--- src/rtl/arinc429_pkg.sv ---
// -----------------------------------------------------------------------------
// arinc429_pkg
//   Shared types and constants for the ARINC 429 transmit scheduler.
//   - sched_state_t   : scheduler FSM states
//   - ARINC_WORD_W    : ARINC 429 word width (32)
//   - CLK_PER_BIT_DEF : default clk cycles per ARINC bit (24 MHz / 100 kbps)
//   - GAP_BITS_DEF    : default minimum inter-word gap in bit times
//   - odd_parity()    : bit value that makes a 31-bit payload plus it odd
// -----------------------------------------------------------------------------
package arinc429_pkg;

    localparam int ARINC_WORD_W    = 32;
    localparam int CLK_PER_BIT_DEF = 240;
    localparam int GAP_BITS_DEF    = 4;

    typedef enum logic [2:0] {
        ST_IDLE,
        ST_LOAD,
        ST_WAIT_START,
        ST_WAIT_DONE,
        ST_GAP
    } sched_state_t;

    // Returns 1 when the payload has an even number of ones, so that the
    // full 32-bit word ends up with odd popcount.
    function automatic logic odd_parity(input logic [ARINC_WORD_W-2:0] data);
        return ~^data;
    endfunction

endpackage

--- src/rtl/arinc429_tx_scheduler_if.sv ---
// -----------------------------------------------------------------------------
// arinc429_tx_scheduler_if
//   Bundles the word-source and transmitter signals of the scheduler.
//   Signals:
//     en          scheduler enable (gates new arbitration)
//     req         per-source request level
//     req_word    flattened source words, source i at [32*i+31:32*i]
//     gnt         one-hot grant pulse
//     tx_word     word presented to the transmitter
//     tx_load     transmitter start pulse
//     tx_busy     transmitter busy flag
//     sched_busy  scheduler not in IDLE
//   Modports:
//     master  environment side (sources + transmitter)
//     slave   scheduler side
// -----------------------------------------------------------------------------
interface arinc429_tx_scheduler_if #(
    parameter int NUM_REQ = 4
);
    import arinc429_pkg::*;

    logic                             en;
    logic [NUM_REQ-1:0]               req;
    logic [ARINC_WORD_W*NUM_REQ-1:0]  req_word;
    logic [NUM_REQ-1:0]               gnt;
    logic [ARINC_WORD_W-1:0]          tx_word;
    logic                             tx_load;
    logic                             tx_busy;
    logic                             sched_busy;

    modport master (
        output en, req, req_word, tx_busy,
        input  gnt, tx_word, tx_load, sched_busy
    );

    modport slave (
        input  en, req, req_word, tx_busy,
        output gnt, tx_word, tx_load, sched_busy
    );

endinterface

--- src/rtl/arinc429_rr_arbiter.sv ---
// -----------------------------------------------------------------------------
// arinc429_rr_arbiter
//   Combinational round-robin selection. The search starts at ptr and wraps
//   modulo NUM_REQ; the first active request wins. The pointer register
//   itself lives in the scheduler.
//   Ports:
//     req       in   request vector
//     ptr       in   current round-robin pointer (< NUM_REQ)
//     valid     out  at least one request active
//     gnt       out  one-hot winner
//     win_idx   out  binary index of the winner
//     next_ptr  out  (win_idx + 1) mod NUM_REQ
// -----------------------------------------------------------------------------
module arinc429_rr_arbiter #(
    parameter int NUM_REQ = 4,
    parameter int PTR_W   = $clog2(NUM_REQ)
) (
    input  logic [NUM_REQ-1:0] req,
    input  logic [PTR_W-1:0]   ptr,
    output logic               valid,
    output logic [NUM_REQ-1:0] gnt,
    output logic [PTR_W-1:0]   win_idx,
    output logic [PTR_W-1:0]   next_ptr
);

    always_comb begin
        logic [PTR_W:0]   sum;
        logic [PTR_W-1:0] idx;
        // NOTE: every output gets a value before any branch so no latch is inferred.
        valid   = 1'b0;
        gnt     = '0;
        win_idx = '0;
        sum     = '0;
        idx     = '0;
        for (int i = 0; i < NUM_REQ; i++) begin
            // One extra bit holds ptr+i before the single modulo subtraction.
            sum = {1'b0, ptr} + (PTR_W+1)'(i);
            if (int'(sum) >= NUM_REQ) begin
                sum = sum - (PTR_W+1)'(NUM_REQ);
            end
            idx = sum[PTR_W-1:0];
            if (!valid && req[idx]) begin
                valid    = 1'b1;
                gnt[idx] = 1'b1;
                win_idx  = idx;
            end
        end
        next_ptr = (int'(win_idx) == NUM_REQ - 1) ? '0 : win_idx + 1'b1;
    end

endmodule

--- src/rtl/arinc429_tx_scheduler.sv ---
// -----------------------------------------------------------------------------
// arinc429_tx_scheduler
//   Shares one ARINC 429 transmitter among NUM_REQ word sources. Arbitrates
//   round-robin in IDLE, hands the winning word over with a one-cycle load
//   pulse, follows the transmitter's busy flag and then holds off for the
//   minimum inter-word gap (GAP_BITS*CLK_PER_BIT cycles) before returning
//   to IDLE.
//   Build option:
//     ARINC429_TX_PARITY_EN  defined: bit 31 of the captured word is replaced
//                            by odd parity over bits 30:0; undefined: the
//                            word passes through unchanged.
//   Ports:
//     Clk    in  system clock, rising edge
//     Rst_n  in  synchronous active-low reset
//     bus    slave modport of arinc429_tx_scheduler_if (en, req, req_word,
//            tx_busy in; gnt, tx_word, tx_load, sched_busy out)
// -----------------------------------------------------------------------------
module arinc429_tx_scheduler
    import arinc429_pkg::*;
#(
    parameter int NUM_REQ     = 4,
    parameter int CLK_PER_BIT = CLK_PER_BIT_DEF,
    parameter int GAP_BITS    = GAP_BITS_DEF
) (
    input  logic                    Clk,
    input  logic                    Rst_n,
    arinc429_tx_scheduler_if.slave  bus
);

    localparam int GAP_CYC = GAP_BITS * CLK_PER_BIT;
    localparam int GAP_W   = (GAP_CYC > 1) ? $clog2(GAP_CYC) : 1;
    localparam int PTR_W   = $clog2(NUM_REQ);
    localparam logic [GAP_W-1:0] GAP_LOAD = GAP_W'(GAP_CYC - 1);

    sched_state_t              state;
    sched_state_t              state_nxt;
    logic [PTR_W-1:0]          ptr;
    logic [NUM_REQ-1:0]        gnt_q;
    logic [ARINC_WORD_W-1:0]   tx_word_q;
    logic [GAP_W-1:0]          gap_cnt;

    logic                      arb_valid;
    logic [NUM_REQ-1:0]        arb_gnt;
    logic [PTR_W-1:0]          arb_idx;
    logic [PTR_W-1:0]          arb_next_ptr;
    logic [ARINC_WORD_W-1:0]   sel_word;
    logic [ARINC_WORD_W-1:0]   cap_word;
    logic                      take_grant;

    arinc429_rr_arbiter #(
        .NUM_REQ (NUM_REQ),
        .PTR_W   (PTR_W)
    ) u_arb (
        .req      (bus.req),
        .ptr      (ptr),
        .valid    (arb_valid),
        .gnt      (arb_gnt),
        .win_idx  (arb_idx),
        .next_ptr (arb_next_ptr)
    );

    // Word of the current winner, with parity applied when enabled.
    always_comb begin
        sel_word = bus.req_word[ARINC_WORD_W*arb_idx +: ARINC_WORD_W];
`ifdef ARINC429_TX_PARITY_EN
        cap_word = {odd_parity(sel_word[ARINC_WORD_W-2:0]), sel_word[ARINC_WORD_W-2:0]};
`else
        cap_word = sel_word;
`endif
    end

    assign take_grant = (state == ST_IDLE) && bus.en && arb_valid;

    // State register.
    always_ff @(posedge Clk) begin
        // NOTE: sequential state uses non-blocking assignments so every flop samples pre-edge values.
        if (!Rst_n) begin
            state <= ST_IDLE;
        end else begin
            state <= state_nxt;
        end
    end

    // Next-state logic. en is only looked at in IDLE, so a word already in
    // flight always finishes together with its gap.
    always_comb begin
        state_nxt = state;
        unique case (state)
            ST_IDLE:       if (take_grant)   state_nxt = ST_LOAD;
            ST_LOAD:                         state_nxt = ST_WAIT_START;
            ST_WAIT_START: if (bus.tx_busy)  state_nxt = ST_WAIT_DONE;
            ST_WAIT_DONE:  if (!bus.tx_busy) state_nxt = ST_GAP;
            ST_GAP:        if (gap_cnt == '0) state_nxt = ST_IDLE;
            default:                         state_nxt = ST_IDLE;
        endcase
    end

    // Datapath: pointer, latched grant, captured word and gap counter.
    always_ff @(posedge Clk) begin
        if (!Rst_n) begin
            ptr       <= '0;
            gnt_q     <= '0;
            tx_word_q <= '0;
            gap_cnt   <= '0;
        end else begin
            if (take_grant) begin
                ptr       <= arb_next_ptr;
                gnt_q     <= arb_gnt;
                tx_word_q <= cap_word;
            end
            // Loaded with G-1 so GAP lasts exactly G cycles; holds at zero.
            if (state == ST_WAIT_DONE && !bus.tx_busy) begin
                gap_cnt <= GAP_LOAD;
            end else if (state == ST_GAP && gap_cnt != '0) begin
                gap_cnt <= gap_cnt - 1'b1;
            end
        end
    end

    // Outputs are decoded from the registered state only.
    always_comb begin
        bus.tx_load    = (state == ST_LOAD);
        bus.gnt        = (state == ST_LOAD) ? gnt_q : '0;
        bus.sched_busy = (state != ST_IDLE);
    end

    assign bus.tx_word = tx_word_q;

endmodule

--- src/flat_wrapper.sv ---
// flat-port wrapper written by rule: the top's interface ports become plain ports
module arinc429_tx_scheduler_flat import arinc429_pkg::*;
#(
    parameter int NUM_REQ     = 4,
    parameter int CLK_PER_BIT = CLK_PER_BIT_DEF,
    parameter int GAP_BITS    = GAP_BITS_DEF
)
  (Clk, Rst_n, bus_en, bus_req, bus_req_word, bus_tx_busy, bus_gnt, bus_tx_word, bus_tx_load, bus_sched_busy);
  arinc429_tx_scheduler_if #(.NUM_REQ(NUM_REQ)) bus_i ();
  input  logic Clk;
  input  logic Rst_n;
  input wire logic [$bits(bus_i.en)-1:0] bus_en;
  input wire logic [$bits(bus_i.req)-1:0] bus_req;
  input wire logic [$bits(bus_i.req_word)-1:0] bus_req_word;
  input wire logic [$bits(bus_i.tx_busy)-1:0] bus_tx_busy;
  output wire logic [$bits(bus_i.gnt)-1:0] bus_gnt;
  output wire logic [$bits(bus_i.tx_word)-1:0] bus_tx_word;
  output wire logic [$bits(bus_i.tx_load)-1:0] bus_tx_load;
  output wire logic [$bits(bus_i.sched_busy)-1:0] bus_sched_busy;
  assign bus_i.en = bus_en;
  assign bus_i.req = bus_req;
  assign bus_i.req_word = bus_req_word;
  assign bus_i.tx_busy = bus_tx_busy;
  assign bus_gnt = bus_i.gnt;
  assign bus_tx_word = bus_i.tx_word;
  assign bus_tx_load = bus_i.tx_load;
  assign bus_sched_busy = bus_i.sched_busy;
  arinc429_tx_scheduler #(.NUM_REQ(NUM_REQ), .CLK_PER_BIT(CLK_PER_BIT), .GAP_BITS(GAP_BITS)) u_core (.Clk(Clk), .Rst_n(Rst_n), .bus(bus_i));
endmodule
--- config.mk ---
export PLATFORM = ihp-sg13g2
export DESIGN_NAME = arinc429_tx_scheduler_flat
export DESIGN_NICKNAME = d
export VERILOG_FILES = /design/src/rtl/arinc429_pkg.sv /design/src/rtl/arinc429_tx_scheduler_if.sv /design/src/rtl/arinc429_rr_arbiter.sv /design/src/rtl/arinc429_tx_scheduler.sv /design/src/flat_wrapper.sv
export SDC_FILE = /design/constraint.sdc
export NUM_CORES = 1
export LEC_CHECK = 0
export BUFFER_PORTS_ARGS = -buffer_cell sg13g2_buf_1
export CORE_ASPECT_RATIO = 1.25
export CORE_MARGIN = 24
export CORE_UTILIZATION = 44
export DETAILED_ROUTE_END_ITERATION = 16
export PLACE_DENSITY = 0.81
export SLEW_MARGIN = 20
export SYNTH_ARGS = -nofsm -noshare
export SYNTH_HDL_FRONTEND = slang
export SYNTH_HIERARCHICAL = 1
export SYNTH_SLANG_ARGS = --single-unit
export TNS_END_PERCENT = 1
--- constraint.sdc ---
create_clock -name Clk -period 1.3 [get_ports Clk]
set_input_delay 0.13 -clock Clk [delete_from_list [all_inputs] [get_ports Clk]]
set_output_delay 0.13 -clock Clk [all_outputs]
set_load 0.01 [all_outputs]
--- ihp-sg13g2_excerpts/config.mk ---
# From ihp-sg13g2/config.mk (excerpt)
# A value set with ?= is a default, which the design's own settings replace.
export DONT_USE_CELLS += \
sg13g2_lgcp_1 \
sg13g2_sighold \
sg13g2_slgcp_1 \
sg13g2_dfrbp_2
export MIN_ROUTING_LAYER    ?= Metal2
export MAX_ROUTING_LAYER    ?= Metal5
--- ihp-sg13g2_excerpts/tech.lef ---
# From ihp-sg13g2/lef/sg13g2_tech.lef (excerpt)
LAYER Metal1
  TYPE ROUTING ;
  DIRECTION HORIZONTAL ;
  PITCH 0.42 ;
  WIDTH 0.16 ;
END Metal1
LAYER Metal2
  TYPE ROUTING ;
  DIRECTION VERTICAL ;
  PITCH 0.48 ;
  WIDTH 0.20 ;
END Metal2
LAYER Metal3
  TYPE ROUTING ;
  DIRECTION HORIZONTAL ;
  PITCH 0.42 ;
  WIDTH 0.20 ;
END Metal3
LAYER Metal4
  TYPE ROUTING ;
  DIRECTION VERTICAL ;
  PITCH 0.48 ;
  WIDTH 0.20 ;
END Metal4
LAYER Metal5
  TYPE ROUTING ;
  DIRECTION HORIZONTAL ;
  PITCH 0.42 ;
  WIDTH 0.20 ;
END Metal5
# From ihp-sg13g2/lef/sg13g2_stdcell.lef (excerpt)
SITE CoreSite
  CLASS CORE ;
  SIZE 0.48 BY 3.78 ;
END CoreSite
--- ihp-sg13g2_excerpts/setRC.tcl ---
# From ihp-sg13g2/setRC.tcl (excerpt)
# Resistance in kohm and capacitance in pF, per um of wire. Final timing uses extracted values instead.
set_layer_rc -layer Metal2 -resistance 2.53519E-03 -capacitance 1.69121E-04
set_layer_rc -layer Metal3 -resistance 1.54329E-03 -capacitance 1.82832E-04
set_layer_rc -layer Metal4 -resistance 6.31424E-04 -capacitance 1.66454E-04
set_layer_rc -layer Metal5 -resistance 6.84051E-04 -capacitance 8.57431E-05
set_wire_rc -signal -resistance 2.07259E-03 -capacitance 1.73072E-04
set_wire_rc -clock -resistance 2.48603E-03 -capacitance 1.44812E-04
--- ihp-sg13g2_excerpts/cells.lib ---
/* Excerpt of the cell library that the flow read, with its values unchanged. Cells: for some kinds
   of gate, the type with the most total area after synthesis of the first run. Some cells of the
   worst setup path after layout of the first run are included. Some of that path's arcs have their
   delay table, with only the index points near the path's slews and loads. Of an arc's conditions,
   only those that set its delay on the path are kept. Other cells, attributes and tables are
   omitted. */
/* ihp-sg13g2/lib/sg13g2_stdcell_typ_1p20V_25C.lib */
library (sg13g2_stdcell_typ_1p20V_25C) {
  delay_model : table_lookup;
  capacitive_load_unit (1,pf);
  leakage_power_unit : "1pW";
  time_unit : "1ns";
  voltage_unit : "1V";
  nom_temperature : 25;
  nom_voltage : 1.2;
  operating_conditions (sg13g2_stdcell_typ_1p20V_25C) {
    process : 1;
    temperature : 25;
    voltage : 1.2;
  }
  lu_table_template (TIMING_DELAY_7x7ds1) {
    variable_1 : input_net_transition;
    variable_2 : total_output_net_capacitance;
  }
  cell (sg13g2_a21oi_1) {
    area : 9.072;
    cell_leakage_power : 114.477;
    pin (Y) {
      direction : "output";
      function : "!((A1*A2)+B1)";
    }
    pin (A1) {
      direction : "input";
      capacitance : 0.00301392;
      rise_capacitance : 0.00298592;
      fall_capacitance : 0.00304192;
    }
    pin (A2) {
      direction : "input";
      capacitance : 0.00304949;
      rise_capacitance : 0.00309582;
      fall_capacitance : 0.00300316;
    }
    pin (B1) {
      direction : "input";
      capacitance : 0.00287829;
      rise_capacitance : 0.0029488;
      fall_capacitance : 0.00280779;
    }
  }
  cell (sg13g2_a221oi_1) {
    area : 14.5152;
    pin (Y) {
      direction : "output";
      function : "!((A1*A2)+(B1*B2)+C1)";
      timing () {
        related_pin : "B2";
        timing_sense : negative_unate;
        timing_type : combinational;
        when : "(A1 * !A2 * B1 * !C1)";
        cell_rise (TIMING_DELAY_7x7ds1) {
          index_1 ("0.0186, 0.0966");
          index_2 ("0.001, 0.0234");
          values ( \
            "0.107336, 0.3069", \
            "0.136267, 0.33759" \
          );
        }
      }
    }
    pin (A1) {
      direction : "input";
      capacitance : 0.00296655;
      rise_capacitance : 0.00294125;
      fall_capacitance : 0.00299185;
    }
    pin (A2) {
      direction : "input";
      capacitance : 0.00300247;
      rise_capacitance : 0.00305076;
      fall_capacitance : 0.00295419;
    }
    pin (B1) {
      direction : "input";
      capacitance : 0.00292453;
      rise_capacitance : 0.00291621;
      fall_capacitance : 0.00293285;
    }
    pin (B2) {
      direction : "input";
      capacitance : 0.00302059;
      rise_capacitance : 0.00308525;
      fall_capacitance : 0.00295594;
    }
    pin (C1) {
      direction : "input";
      capacitance : 0.0028559;
      rise_capacitance : 0.00293337;
      fall_capacitance : 0.00277843;
    }
  }
  cell (sg13g2_buf_8) {
    area : 23.5872;
    pin (X) {
      direction : "output";
      function : "A";
      timing () {
        related_pin : "A";
        timing_sense : positive_unate;
        timing_type : combinational;
        cell_rise (TIMING_DELAY_7x7ds1) {
          index_1 ("0.0186, 0.0966, 0.174, 0.3294");
          index_2 ("0.001, 0.1872, 0.312");
          values ( \
            "0.0558704, 0.128711, 0.172578", \
            "0.0936785, 0.167695, 0.211413", \
            "0.118276, 0.194256, 0.23788", \
            "0.153844, 0.234287, 0.277558" \
          );
        }
      }
    }
    pin (A) {
      direction : "input";
      capacitance : 0.00856578;
      rise_capacitance : 0.00870885;
      fall_capacitance : 0.00842272;
    }
  }
  cell (sg13g2_dfrbpq_1) {
    area : 48.9888;
    cell_leakage_power : 510.516;
    pin (Q) {
      direction : "output";
      function : "IQ";
    }
    pin (CLK) {
      direction : "input";
      capacitance : 0.00276968;
      rise_capacitance : 0.00296935;
      fall_capacitance : 0.00253673;
    }
    pin (D) {
      direction : "input";
      capacitance : 0.00141962;
      rise_capacitance : 0.00140953;
      fall_capacitance : 0.00142972;
    }
    pin (RESET_B) {
      direction : "input";
      capacitance : 0.00508666;
      rise_capacitance : 0.00509659;
      fall_capacitance : 0.00507838;
    }
    ff (IQ,IQN) {
      clear : "RESET_B'";
      clocked_on : "CLK";
      next_state : "D";
    }
  }
  cell (sg13g2_dfrbpq_2) {
    area : 50.8032;
    pin (Q) {
      direction : "output";
      function : "IQ";
      timing () {
        related_pin : "CLK";
        timing_sense : non_unate;
        timing_type : rising_edge;
        cell_fall (TIMING_DELAY_7x7ds1) {
          index_1 ("0.0186, 0.0966");
          index_2 ("0.001, 0.0468");
          values ( \
            "0.166796, 0.229169", \
            "0.204373, 0.266674" \
          );
        }
      }
    }
    pin (CLK) {
      direction : "input";
      capacitance : 0.00277906;
      rise_capacitance : 0.00297907;
      fall_capacitance : 0.00254571;
    }
    pin (D) {
      direction : "input";
      capacitance : 0.00142328;
      rise_capacitance : 0.00141333;
      fall_capacitance : 0.00143324;
    }
    pin (RESET_B) {
      direction : "input";
      capacitance : 0.00513072;
      rise_capacitance : 0.00514108;
      fall_capacitance : 0.00512209;
    }
    ff (IQ,IQN) {
      clear : "RESET_B'";
      clocked_on : "CLK";
      next_state : "D";
    }
  }
  cell (sg13g2_mux4_1) {
    area : 38.1024;
    cell_leakage_power : 464.975;
    pin (X) {
      direction : "output";
      function : "(A0*(!S0*!S1))+(A1*(S0*!S1))+(A2*(!S0*S1))+(A3*(S0*S1))";
      timing () {
        related_pin : "S1";
        timing_sense : positive_unate;
        timing_type : combinational;
        when : "(!A1 * A3 * S0)";
        cell_rise (TIMING_DELAY_7x7ds1) {
          index_1 ("0.0186, 0.0966, 0.174");
          index_2 ("0.001, 0.0234");
          values ( \
            "0.0714862, 0.151422", \
            "0.103251, 0.183296", \
            "0.123719, 0.20492" \
          );
        }
      }
    }
    pin (A0) {
      direction : "input";
      capacitance : 0.0027824;
      rise_capacitance : 0.00282588;
      fall_capacitance : 0.00273892;
    }
    pin (A1) {
      direction : "input";
      capacitance : 0.00275974;
      rise_capacitance : 0.00280055;
      fall_capacitance : 0.00271894;
    }
    pin (A2) {
      direction : "input";
      capacitance : 0.00278105;
      rise_capacitance : 0.0028228;
      fall_capacitance : 0.0027393;
    }
    pin (A3) {
      direction : "input";
      capacitance : 0.00284281;
      rise_capacitance : 0.00288339;
      fall_capacitance : 0.00280222;
    }
    pin (S0) {
      direction : "input";
      capacitance : 0.00824878;
      rise_capacitance : 0.00983066;
      fall_capacitance : 0.0066669;
    }
    pin (S1) {
      direction : "input";
      capacitance : 0.00501805;
      rise_capacitance : 0.0050733;
      fall_capacitance : 0.0049628;
    }
  }
  cell (sg13g2_nand2b_1) {
    area : 9.072;
    cell_leakage_power : 128.618;
    pin (Y) {
      direction : "output";
      function : "!(!A_N*B)";
    }
    pin (A_N) {
      direction : "input";
      capacitance : 0.00224218;
      rise_capacitance : 0.0022721;
      fall_capacitance : 0.00221226;
    }
    pin (B) {
      direction : "input";
      capacitance : 0.00302537;
      rise_capacitance : 0.00314371;
      fall_capacitance : 0.00290704;
    }
  }
}
# Word-level counts from Yosys, hierarchy flattened
# Index checks and enable logic that the tools add are counted.
# word_totals
register_bits	51
in_bits	136
output_inout_bits	38
wordCells	104
# op_classes
n_addsub	9
magnitude_cmp	12
n_eq_ne	9
n_shift	1
mux	41
n_bitwise	4
n_reduce_logical	22
# ops
operator	count
128-bit by 8-bit variable part select with 32-bit output	1
10-bit 2-to-1 mux	2
4-bit 2-to-1 mux	5
2-bit 2-to-1 mux	9
3-bit one-hot mux with 5 select lines	1
2-bit by 3-bit < comparator with 1-bit output (second input constant)	4
1-bit 2-to-1 mux	12
3-bit 2-to-1 mux	4
4-bit bitwise OR	3
1-bit logical AND	11
10-bit logical NOT	1
10-bit nonzero test	1
10-bit by 1-bit subtractor with 10-bit output (second input constant)	1
3-bit >= comparator (second input constant)	3
1-bit binary-select mux with 2-bit select	4
1-bit demux with 2-bit select	4
2-bit by 1-bit >= comparator with 1-bit output (second input constant)	4
2-bit by 1-bit subtractor with 2-bit output (second input constant)	4
2-bit by 2-bit adder with 3-bit output (second input constant)	2
3-bit by 2-bit equality test with 1-bit output (second input constant)	2
1-bit logical NOT	4
2-bit by 1-bit != test with 1-bit output (second input constant)	2
2-bit != test (second input constant)	2
4-bit AND reduction	1
11 further kinds	11

# Depth between registers and ports, before layout
# Gate-level depths: netlist of the first run.
# depth
ltp_word	17
ltp_mapped	9
depth_no_buf	6

# By module
# Netlist of the first run, hierarchy kept.
# by_module_without_submodules
module	instances	cells_per_inst	area_per_inst_um2	seq_area_each_um2
arinc429_tx_scheduler	1	296	5637.3	2498.4
arinc429_rr_arbiter	1	35	390.1	0.0

# Least setup slack after synthesis of the first run
# Ideal clock, no wire load.
# synth_timing
path_type	register -> register
start	register u_core.ptr[1]
end	register u_core.tx_word_q[30], in the netlist u_core/bus.tx_word[30]
setup_time_ns	0.126
t_arrival_ns	1.193
required_ns	1.174
path_slack_ns	-0.019
stages_incl_launch_ff	9
n_path_buf	2
synth_period_minus_slack_ns	1.319
cell_sequence	dfrbpq_1 > nand2b_1 > a21oi_1 > nor3_1 > buf_2 > buf_2 > mux4_1 > nand2_1 > a21oi_1
# synth_between
elab_chain_len	15
word_cells_on_any_way	39
cone_classes	add/sub: 7; order compare: 4; shift: 1; mux: 20; reduce/logical: 7
# synth_lines
element	line	text
start, declared	arinc429_tx_scheduler.sv:37	logic [PTR_W-1:0] ptr;
start signal, assigned	arinc429_tx_scheduler.sv:107	ptr <= arb_next_ptr;
parallel branches: the longest is 13 deep, another holds 2-bit by 1-bit adder with 3-bit output	-	
2-bit 2-to-1 mux (*)	arinc429_rr_arbiter.sv:42	if (!valid && req[idx]) begin
named net u_core.arb_idx[0]	arinc429_tx_scheduler.sv:44	logic [PTR_W-1:0] arb_idx;
128-bit by 8-bit variable part select with 32-bit output (*)	arinc429_tx_scheduler.sv:64	sel_word = bus.req_word[ARINC_WORD_W*arb_idx +: ARINC_WORD_W];
end signal, assigned	arinc429_tx_scheduler.sv:109	tx_word_q <= cap_word;
end, declared	arinc429_tx_scheduler.sv:39	logic [ARINC_WORD_W-1:0] tx_word_q;
# Mark *: on every way through the listed nets, which the timed path passes. The select of a mux whose other input is x is not followed.
# A chain may end at the register's enable or synchronous reset.

# Worst setup path after layout of the first run
# layout_timing
start	register u_core.ptr[1]
end	register u_core.tx_word_q[10], in the netlist u_core/bus.tx_word[10]
# The elaborated chain is that of the path after synthesis.

# The excerpt's cells in the synthesized netlist of the first run
# synth_cells_by_type
lib_cell	count	total_area_um2
dfrbpq_1	51	2498.4
mux4_1	32	1219.3
a21oi_1	50	453.6
nand2b_1	44	399.2
a221oi_1	5	72.6
buf_8	1	23.6
types not in the excerpt (29)	148	1360.8
all cells	331	6027.4

# Worst setup path after layout of the first run, arc by arc
# Extracted parasitics: loads include the wires, and delays are computed at the effective capacitance, not at the whole load.
# layout_launch
path_type	register -> register
launch_clock_arrival_ns	0.2321
# layout_arcs
lib_cell	arc	edge_in_out	wire_delay_in_ns	input_transition_ns	load_pF	arc_delay_ns	t_out_ns
dfrbpq_2	CLK -> Q	rise -> fall	0.0000	0.0490	0.0169	0.2029	0.4350
buf_2	A -> X	fall -> fall	0.0003	0.0387	0.0171	0.0921	0.5273
nand3b_1	C -> Y	fall -> rise	0.0002	0.0384	0.0064	0.0558	0.5833
o21ai_1	B1 -> Y	rise -> fall	0.0001	0.0492	0.0078	0.0694	0.6528
a221oi_1	B2 -> Y	fall -> rise	0.0001	0.0646	0.0101	0.2058	0.8588
buf_8	A -> X	rise -> rise	0.0001	0.1885	0.0618	0.1460	1.0049
buf_8	A -> X	rise -> rise	0.0008	0.0486	0.0481	0.0886	1.0943
mux4_1	S1 -> X	rise -> rise	0.0008	0.0370	0.0038	0.0890	1.1841
nand2_1	B -> Y	rise -> fall	0.0000	0.0376	0.0098	0.0787	1.2628
a21oi_1	A1 -> Y	fall -> rise	0.0002	0.0665	0.0031	0.0753	1.3383
# layout_path_end
t_arrival_ns	1.3383
required_ns	1.4102
path_slack_ns	0.0719

==> results of run 1 <==
## repair_timing
item | 4_1_cts | 5_1_grt
pin swaps | 0 | 1
setup buffers | 0 | 1
gates cloned | 0 | 0
resized for setup | 3 | 16
setup endpoints to repair | 15 | 32
## per-stage QoR
step,cell area (um^2),hold slack (ps)
5_1_grt,8180,101
3_3_place_gp,7930,289
4_1_cts,8100,107
2_1_floorplan,6390,217
3_5_place_dp,7930,293
6_report,8180,110
## worst paths after layout
check                       start                endpoint  slack, ps  cells past startpoint
hold / removal              Rst_n       u_core/gap_cnt[9]        110                      3
setup reg to reg    u_core/ptr[1]  u_core/bus.tx_word[10]         70                      9
setup / recovery    u_core/ptr[1]  u_core/bus.tx_word[10]         70                      9
hold reg to reg   u_core/gnt_q[3]         u_core/gnt_q[3]        300                      2
## layer usage
metal   vias up  GRT usage  routed length (um)
Metal1     1735          -                   -
Metal5        -          0                   0
Metal4        0          0                 460
Metal3       93      0.127                7350
Metal2     1408      0.199                8410
## flip-flops by register name, summed over array words and instances, names as in the netlist
| signal | count |
|---|---|
| u_core/ptr | 2 |
| u_core/gap_cnt | 10 |
| u_core/bus.tx_word | 32 |
| u_core/state | 3 |
| u_core/gnt_q | 4 |
## synthesized netlist by cell type
| cell | number | share of area |
|---|---|---|
| nand2_1 | 42 | 0.051 |
| nor3_1 | 9 | 0.014 |
| tiehi | 1 | 0.0012 |
| nand2b_1 | 44 | 0.066 |
| nand4_1 | 4 | 0.0072 |
| mux4_1 | 32 | 0.20 |
| or2_2 | 1 | 0.0018 |
| nand3b_1 | 4 | 0.0084 |
| and4_1 | 2 | 0.0048 |
| or4_1 | 1 | 0.0024 |
| nor3_2 | 2 | 0.0054 |
| nor4_2 | 1 | 0.0036 |
| or2_1 | 2 | 0.0030 |
| and3_1 | 3 | 0.0063 |
| buf_1 | 12 | 0.014 |
| nor2_2 | 3 | 0.0054 |
| a21o_1 | 2 | 0.0042 |
| buf_8 | 1 | 0.0039 |
| nor4_1 | 3 | 0.0054 |
| a21oi_1 | 50 | 0.075 |
| or3_1 | 1 | 0.0021 |
| nand2b_2 | 1 | 0.0024 |
| and2_1 | 6 | 0.0090 |
| nand3_1 | 3 | 0.0045 |
| inv_1 | 6 | 0.0054 |
| o21ai_1 | 11 | 0.017 |
| nor2_1 | 12 | 0.014 |
| buf_2 | 10 | 0.015 |
| buf_16 | 1 | 0.0075 |
| mux2_1 | 1 | 0.0030 |
| buf_4 | 1 | 0.0024 |
| nor2b_1 | 2 | 0.0030 |
| a21oi_2 | 1 | 0.0024 |
| dfrbpq_1 | 51 | 0.41 |
| a221oi_1 | 5 | 0.012 |
## critical path, delay by kind of cell (launching register included)
family / cells / cell delay (ps)
multiplexers: 1 / 90
AND/OR/NAND/NOR: 2 / 140
buffers and inverters: 3 / 330
flip-flops: 1 / 200
AO/OA/AOI/OAI: 3 / 360
## power by group
part | total, mW | switching (mW) | internal, mW
Sequential | 2.31 | 0.0443 | 2.27
Clock | 0.616 | 0.349 | 0.267
Combinational | 0.967 | 0.397 | 0.570
## final cells by class
type	count	area [um^2]	area share
multi-input combinational	248	3260	0.399
timing repair buffer	221	1850	0.226
tie	51	370	0.0453
inverter	6	34.5	0.00421
clock inverter	5	27.2	0.00333
clock buffer	9	131	0.0160
sequential	51	2500	0.306
## kinds of logic (layout without fill, tap and decap cells)
family,count (synthesis),count (layout),synth area share
buffers and inverters,31,241,0.0488
AND/OR/NAND/NOR,146,146,0.220
other,1,51,0.00120
AO/OA/AOI/OAI,69,69,0.110
flip-flops,51,51,0.415
multiplexers,33,33,0.205
==> reports/qor.yml, run 1 <==
status: "finished, final reports clean"
vias_per_cell: 5.48
yosysWarnings: 5
grt_pass1_wl_um: 23700
grt_pass1_vias: 3363
clock.fmax_mhz: 814
clock_latency_ps: 230
io_pins: 174
cp_slowest_cell: "a221oi_1"
first_pass_iters: 6
grt_setup_unrepaired: "true"
io_buffers: 173
die_width_um: 153
antenna_found_initial: 0
critPathKind: "reg2reg"
ys_seq_area_frac: 0.415
skew_ps: 5.25
layout.nets: 724
via_count: 3236
track_usage: 0.0790
layout-drive-gt1-share: 0.0846
crit_path_start_kind: "flop"
ys_ff_latch: 51
grt_overflow: 0
tapCellCount: 0
slew_headroom: 0.894
layout_common_cells: "buf_1, tiehi, dfrbpq_1, a21oi_1, nand2b_1"
fill_cells: 684
ir_drop_mv: 4.59
finalHoldViolCount: 0
pwr_density_cell_nw_per_um2: 476
htree_levels: 3
dieArea_um2: 27300
drt_iter0_drc: 244
holdBufCountCts: 0
final_cell_count_no_fill: 591
tightest_slew_ps: 266
antenna_cells: 0
clkSinkCount: 51
power_mw: 3.89
cap_violations: 0
cts_tree: "done"
min_path_type: "in2reg"
finalCritPeriodShare: 0.945
drc: 0
drt-total-wl_um: 16200
final_common_cell: "buf_1"
clk_pin_slew_ps: 50
gp_congestion: 0.625
required_ps: 1410
setup_viol: 0
cts-root-buf: "buf_4"
start_util: 0.462
fin_setup_tns_ps: 0
cts_buffer_depth: 2
core_area_um2: 13100
synth_cell_types: 35
drtAntennaViolNets: 0
cp_slowest_stage_delay_ps: 210
period_needed_ps: 1230
slew_violations: 0
arrival_ps: 1340
leakage_nw: 347
netlist_instances: 331
cts_buffers: 9
worst_slack_ps: 71.9
placedCellCount: 576
wl_per_cell_um: 27.4
dp_slack_ps: -72.6
crit_path_frequent_cell: "buf_8"
hpwl_um: 14200
crit_chain: "buf_2 -> nand3b_1 -> o21ai_1 -> a221oi_1 -> buf_8 -> buf_8 -> mux4_1 -> nand2_1 -> a21oi_1"
syn_area_um2: 6030
endpoint_kind: "flop"
die_h_um: 179
drv_fanout: 0
path_max_fanout: 8
area_growth_pct: 35.7
fp-row-count: 33
grt_start_max_net_pins: 9
final_util: 0.627
avgSynthCellArea_um2: 18.2
(Power assumes the default switching activity.)
==> run 2: changes to the inputs <==
ABC_AREA = 1   (was unset)
CORE_UTILIZATION = 46   (was 44)
PLACE_DENSITY = 0.82   (was 0.81)
==> reports/qor.yml, run 2 <==
whs_endpoint: "u_core/state[0]"
ff2ff_path_depth: 15  # +6
die_h_um: 183  # +2.4%
synth_compound_area_frac: 0.213  # +0.103
required_ps: 1410  # about the same
clock_latency_ps: 230  # about the same
syn_area_um2: 6730  # +12%
setup_viol: 36  # +36
clk_pin_slew_ps: 50  # about the same
antenna_found_initial: 0  # unchanged
clkSinkCount: 51  # unchanged
ys_seq_area_frac: 0.371  # -0.0432
skew_ps: 4.35  # -0.906 ps
synth_ff_type: "dfrbpq_1"
drtAntennaViolNets: 0  # unchanged
tightest_slew_ps: 223  # -42.5 ps
yosys.area.top_type: "dfrbpq_1"
grt_pass1_wl_um: 29300  # +24%
layout-drive-gt1-share: 0.120  # +0.0358
synth_mux_area_frac: 0.0863  # -0.119
yosysTopAreaCellShare: 0.371  # -0.0432
grt_pass1_vias: 4357  # +30%
antenna_cells: 0  # unchanged
status: "finished with violations"
track_usage: 0.0910  # +0.0120
cap_violations: 0  # unchanged
synth_xor_xnor_area_share: 0.0151  # +0.0151
core_area_um2: 14300  # +9.5%
path_max_fanout: 8  # unchanged
vias_per_cell: 5.36  # -2.1%
yosysMostFrequentCell: "a21oi_1"
io_buffers: 173  # unchanged
slew_violations: 0  # unchanged
wl_per_cell_um: 23.6  # -14%
drv_fanout: 0  # unchanged
htree_levels: 3  # unchanged
timing.rr.end: "u_core/bus.tx_word[28]"
finalCritPeriodShare: 1.21  # +0.263
pwr_density_cell_nw_per_um2: 650  # +37%
min_path_type: "in2reg"
violations: "setup timing"
area_growth_pct: 41.7
ys_ff_latch: 51  # unchanged
worst_slack_ps: -270  # -342 ps
layout.nets: 954  # +32%
first_pass_iters: 5  # -1
largest_register_ffs: 32  # unchanged
cts_buffer_depth: 2  # unchanged
final_common_cell: "buf_1"
grt_setup_unrepaired: "true"
drt_iter0_drc: 321  # +32%
cts-root-buf: "buf_4"
grt_overflow: 0  # unchanged
ir_drop_mv: 8.02  # +75%
dieArea_um2: 28600  # +4.8%
synth_common_cells: "a21oi_1, inv_1, dfrbpq_1"
synth_cell_types: 27  # -23%
drc: 0  # unchanged
critPathKind: "reg2reg"
period_needed_ps: 1570  # +342 ps
die_width_um: 156  # +2.3%
endpoint_kind: "flop"
yosysWarnings: 5  # unchanged
cts_tree: "done"
gp_congestion: 0.635  # +1.6%
ys_top_cells_by_area: "dfrbpq_1, a21oi_1, mux2_1, o21ai_1, inv_1"
min_from: "bus_tx_busy"
power_mw: 6.20  # +59%
worstHoldPathCells: 3  # unchanged
arrival_ps: 1680  # +340 ps
crit_path_start_kind: "flop"
clock.fmax_mhz: 637  # -22%
grt_start_max_net_pins: 9  # unchanged
tapCellCount: 0  # unchanged
layout_common_cells: "buf_1, a21oi_1, inv_1, tiehi, dfrbpq_1"
drt-total-wl_um: 19400  # +20%
io_pins: 174  # unchanged
dr_wl_metal4_um: 835  # +82%
cts_buffers: 9  # unchanged
via_count: 4407  # +36%
wl_metal2_um: 10500  # +25%
wl_metal3_um: 8080  # +9.9%
fin_setup_tns_ps: -7150  # -7150 ps
avgSynthCellArea_um2: 13.1  # -28%
hpwl_um: 16500  # +16%
synth_comb_area_leader: "compound AO/OA/AOI/OAI gates"
r2r_start: "u_core/ptr[0]"
slew_headroom: 0.911  # +0.0170
finalHoldViolCount: 0  # unchanged
r2r_setup_slack_ps: -270  # -340 ps
start_util: 0.471  # +0.00921
fp-row-count: 35  # +6.1%
netlist_instances: 513  # +55%
synth-simple-area-share: 0.212  # -0.00725
leakage_nw: 357  # +3.0%
==> run 2: cell types whose count changed after synthesis, moves of 11 or more <==
cell      previous run  this run
inv_1                6        67
nor2_1              12        28
nand3_1              3        22
a22oi_1              0        32
mux4_1              32         0
o21ai_1             11        41
nand2b_1            44        32
buf_1               12        24
nand2_2              0        11
mux2_1               1        32
a21oi_1             50        79
==> run 2: worst max path at each step <==
| stage | startpoint | to | cells past startpoint |
|---|---|---|---|
| floorplan | u_core/ptr[0] | u_core/bus.tx_word[10] | 13 |
| CTS | u_core/ptr[0] | u_core/bus.tx_word[6] | 13 |
| global route | u_core/ptr[0] | u_core/bus.tx_word[18] | 12 |
| finish | u_core/ptr[0] | u_core/bus.tx_word[28] | 15 |
| detailed placement | u_core/ptr[0] | u_core/bus.tx_word[6] | 14 |
| global placement | u_core/ptr[0] | u_core/bus.tx_word[24] | 17 |
==> run 2: repair_timing <==
action                                  in CTS  in global routing
setup buffers                                8                  0
cloned                                       0                  0
hold endpoints to repair                     0                  0
endpoints found under the setup margin      38                 47
hold buffers                                 0                  0
resized for setup                           31                 18
pin swaps                                   11                 13
==> run 2: layout make-up <==
type / count / area [um^2]
fillers: 727 / 4750
multi-input cells: 357 / 3600
flip-flops and latches: 51 / 2500
repair buffers: 278 / 2480
inverters: 70 / 414
tie cells: 51 / 370
clock buffers: 10 / 138
clock inverters: 5 / 27.2
==> run 2: worst max-delay path, stage by stage (launching register included) <==
cell and delay, ps:
dfrbpq_2 220, buf_8 90, nor2_2 70, inv_2 50, nand2_2 40, nand2_2 80, nor2_2 100, nand2_2 60
nand3_1 60, nand2_2 80, inv_4 70, buf_2 110, buf_8 90, mux2_1 160, a22oi_1 100, a21oi_1 80
==> run 2: metal layers <==
metal | global-route usage | vias to the layer above | part of all wire
Metal5 | 0 | - | 0
Metal4 | 0 | 0 | 0.043
Metal3 | 0.136 | 180 | 0.42
Metal2 | 0.239 | 1922 | 0.54
Metal1 | - | 2305 | -
==> run 2: logic make-up after synthesis <==
kind of cell    Yosys count
other cells               1
mux                      32
simple gates            166
buf+inv                 104
xor+xnor                  7
compound gates          152
flops                    51
==> run 2: metrics by stage <==
step	cell area, um^2	cells	utilization	setup slack (ps)	hold slack (ps)
2_1_floorplan	7240	563	-	-67.4	244
3_3_place_gp	9050	799	0.633	-209	283
3_5_place_dp	9050	799	0.633	-281	292
4_1_cts	9440	822	0.661	-225	94.4
5_1_grt	9530	822	0.667	-405	88.0
6_report	9530	822	0.667	-270	114
==> run 2: where the power goes <==
part | internal [mW] | switching (mW)
Clock | 0.276 | 0.346
Sequential | 2.42 | 0.0833
Combinational | 1.57 | 1.51
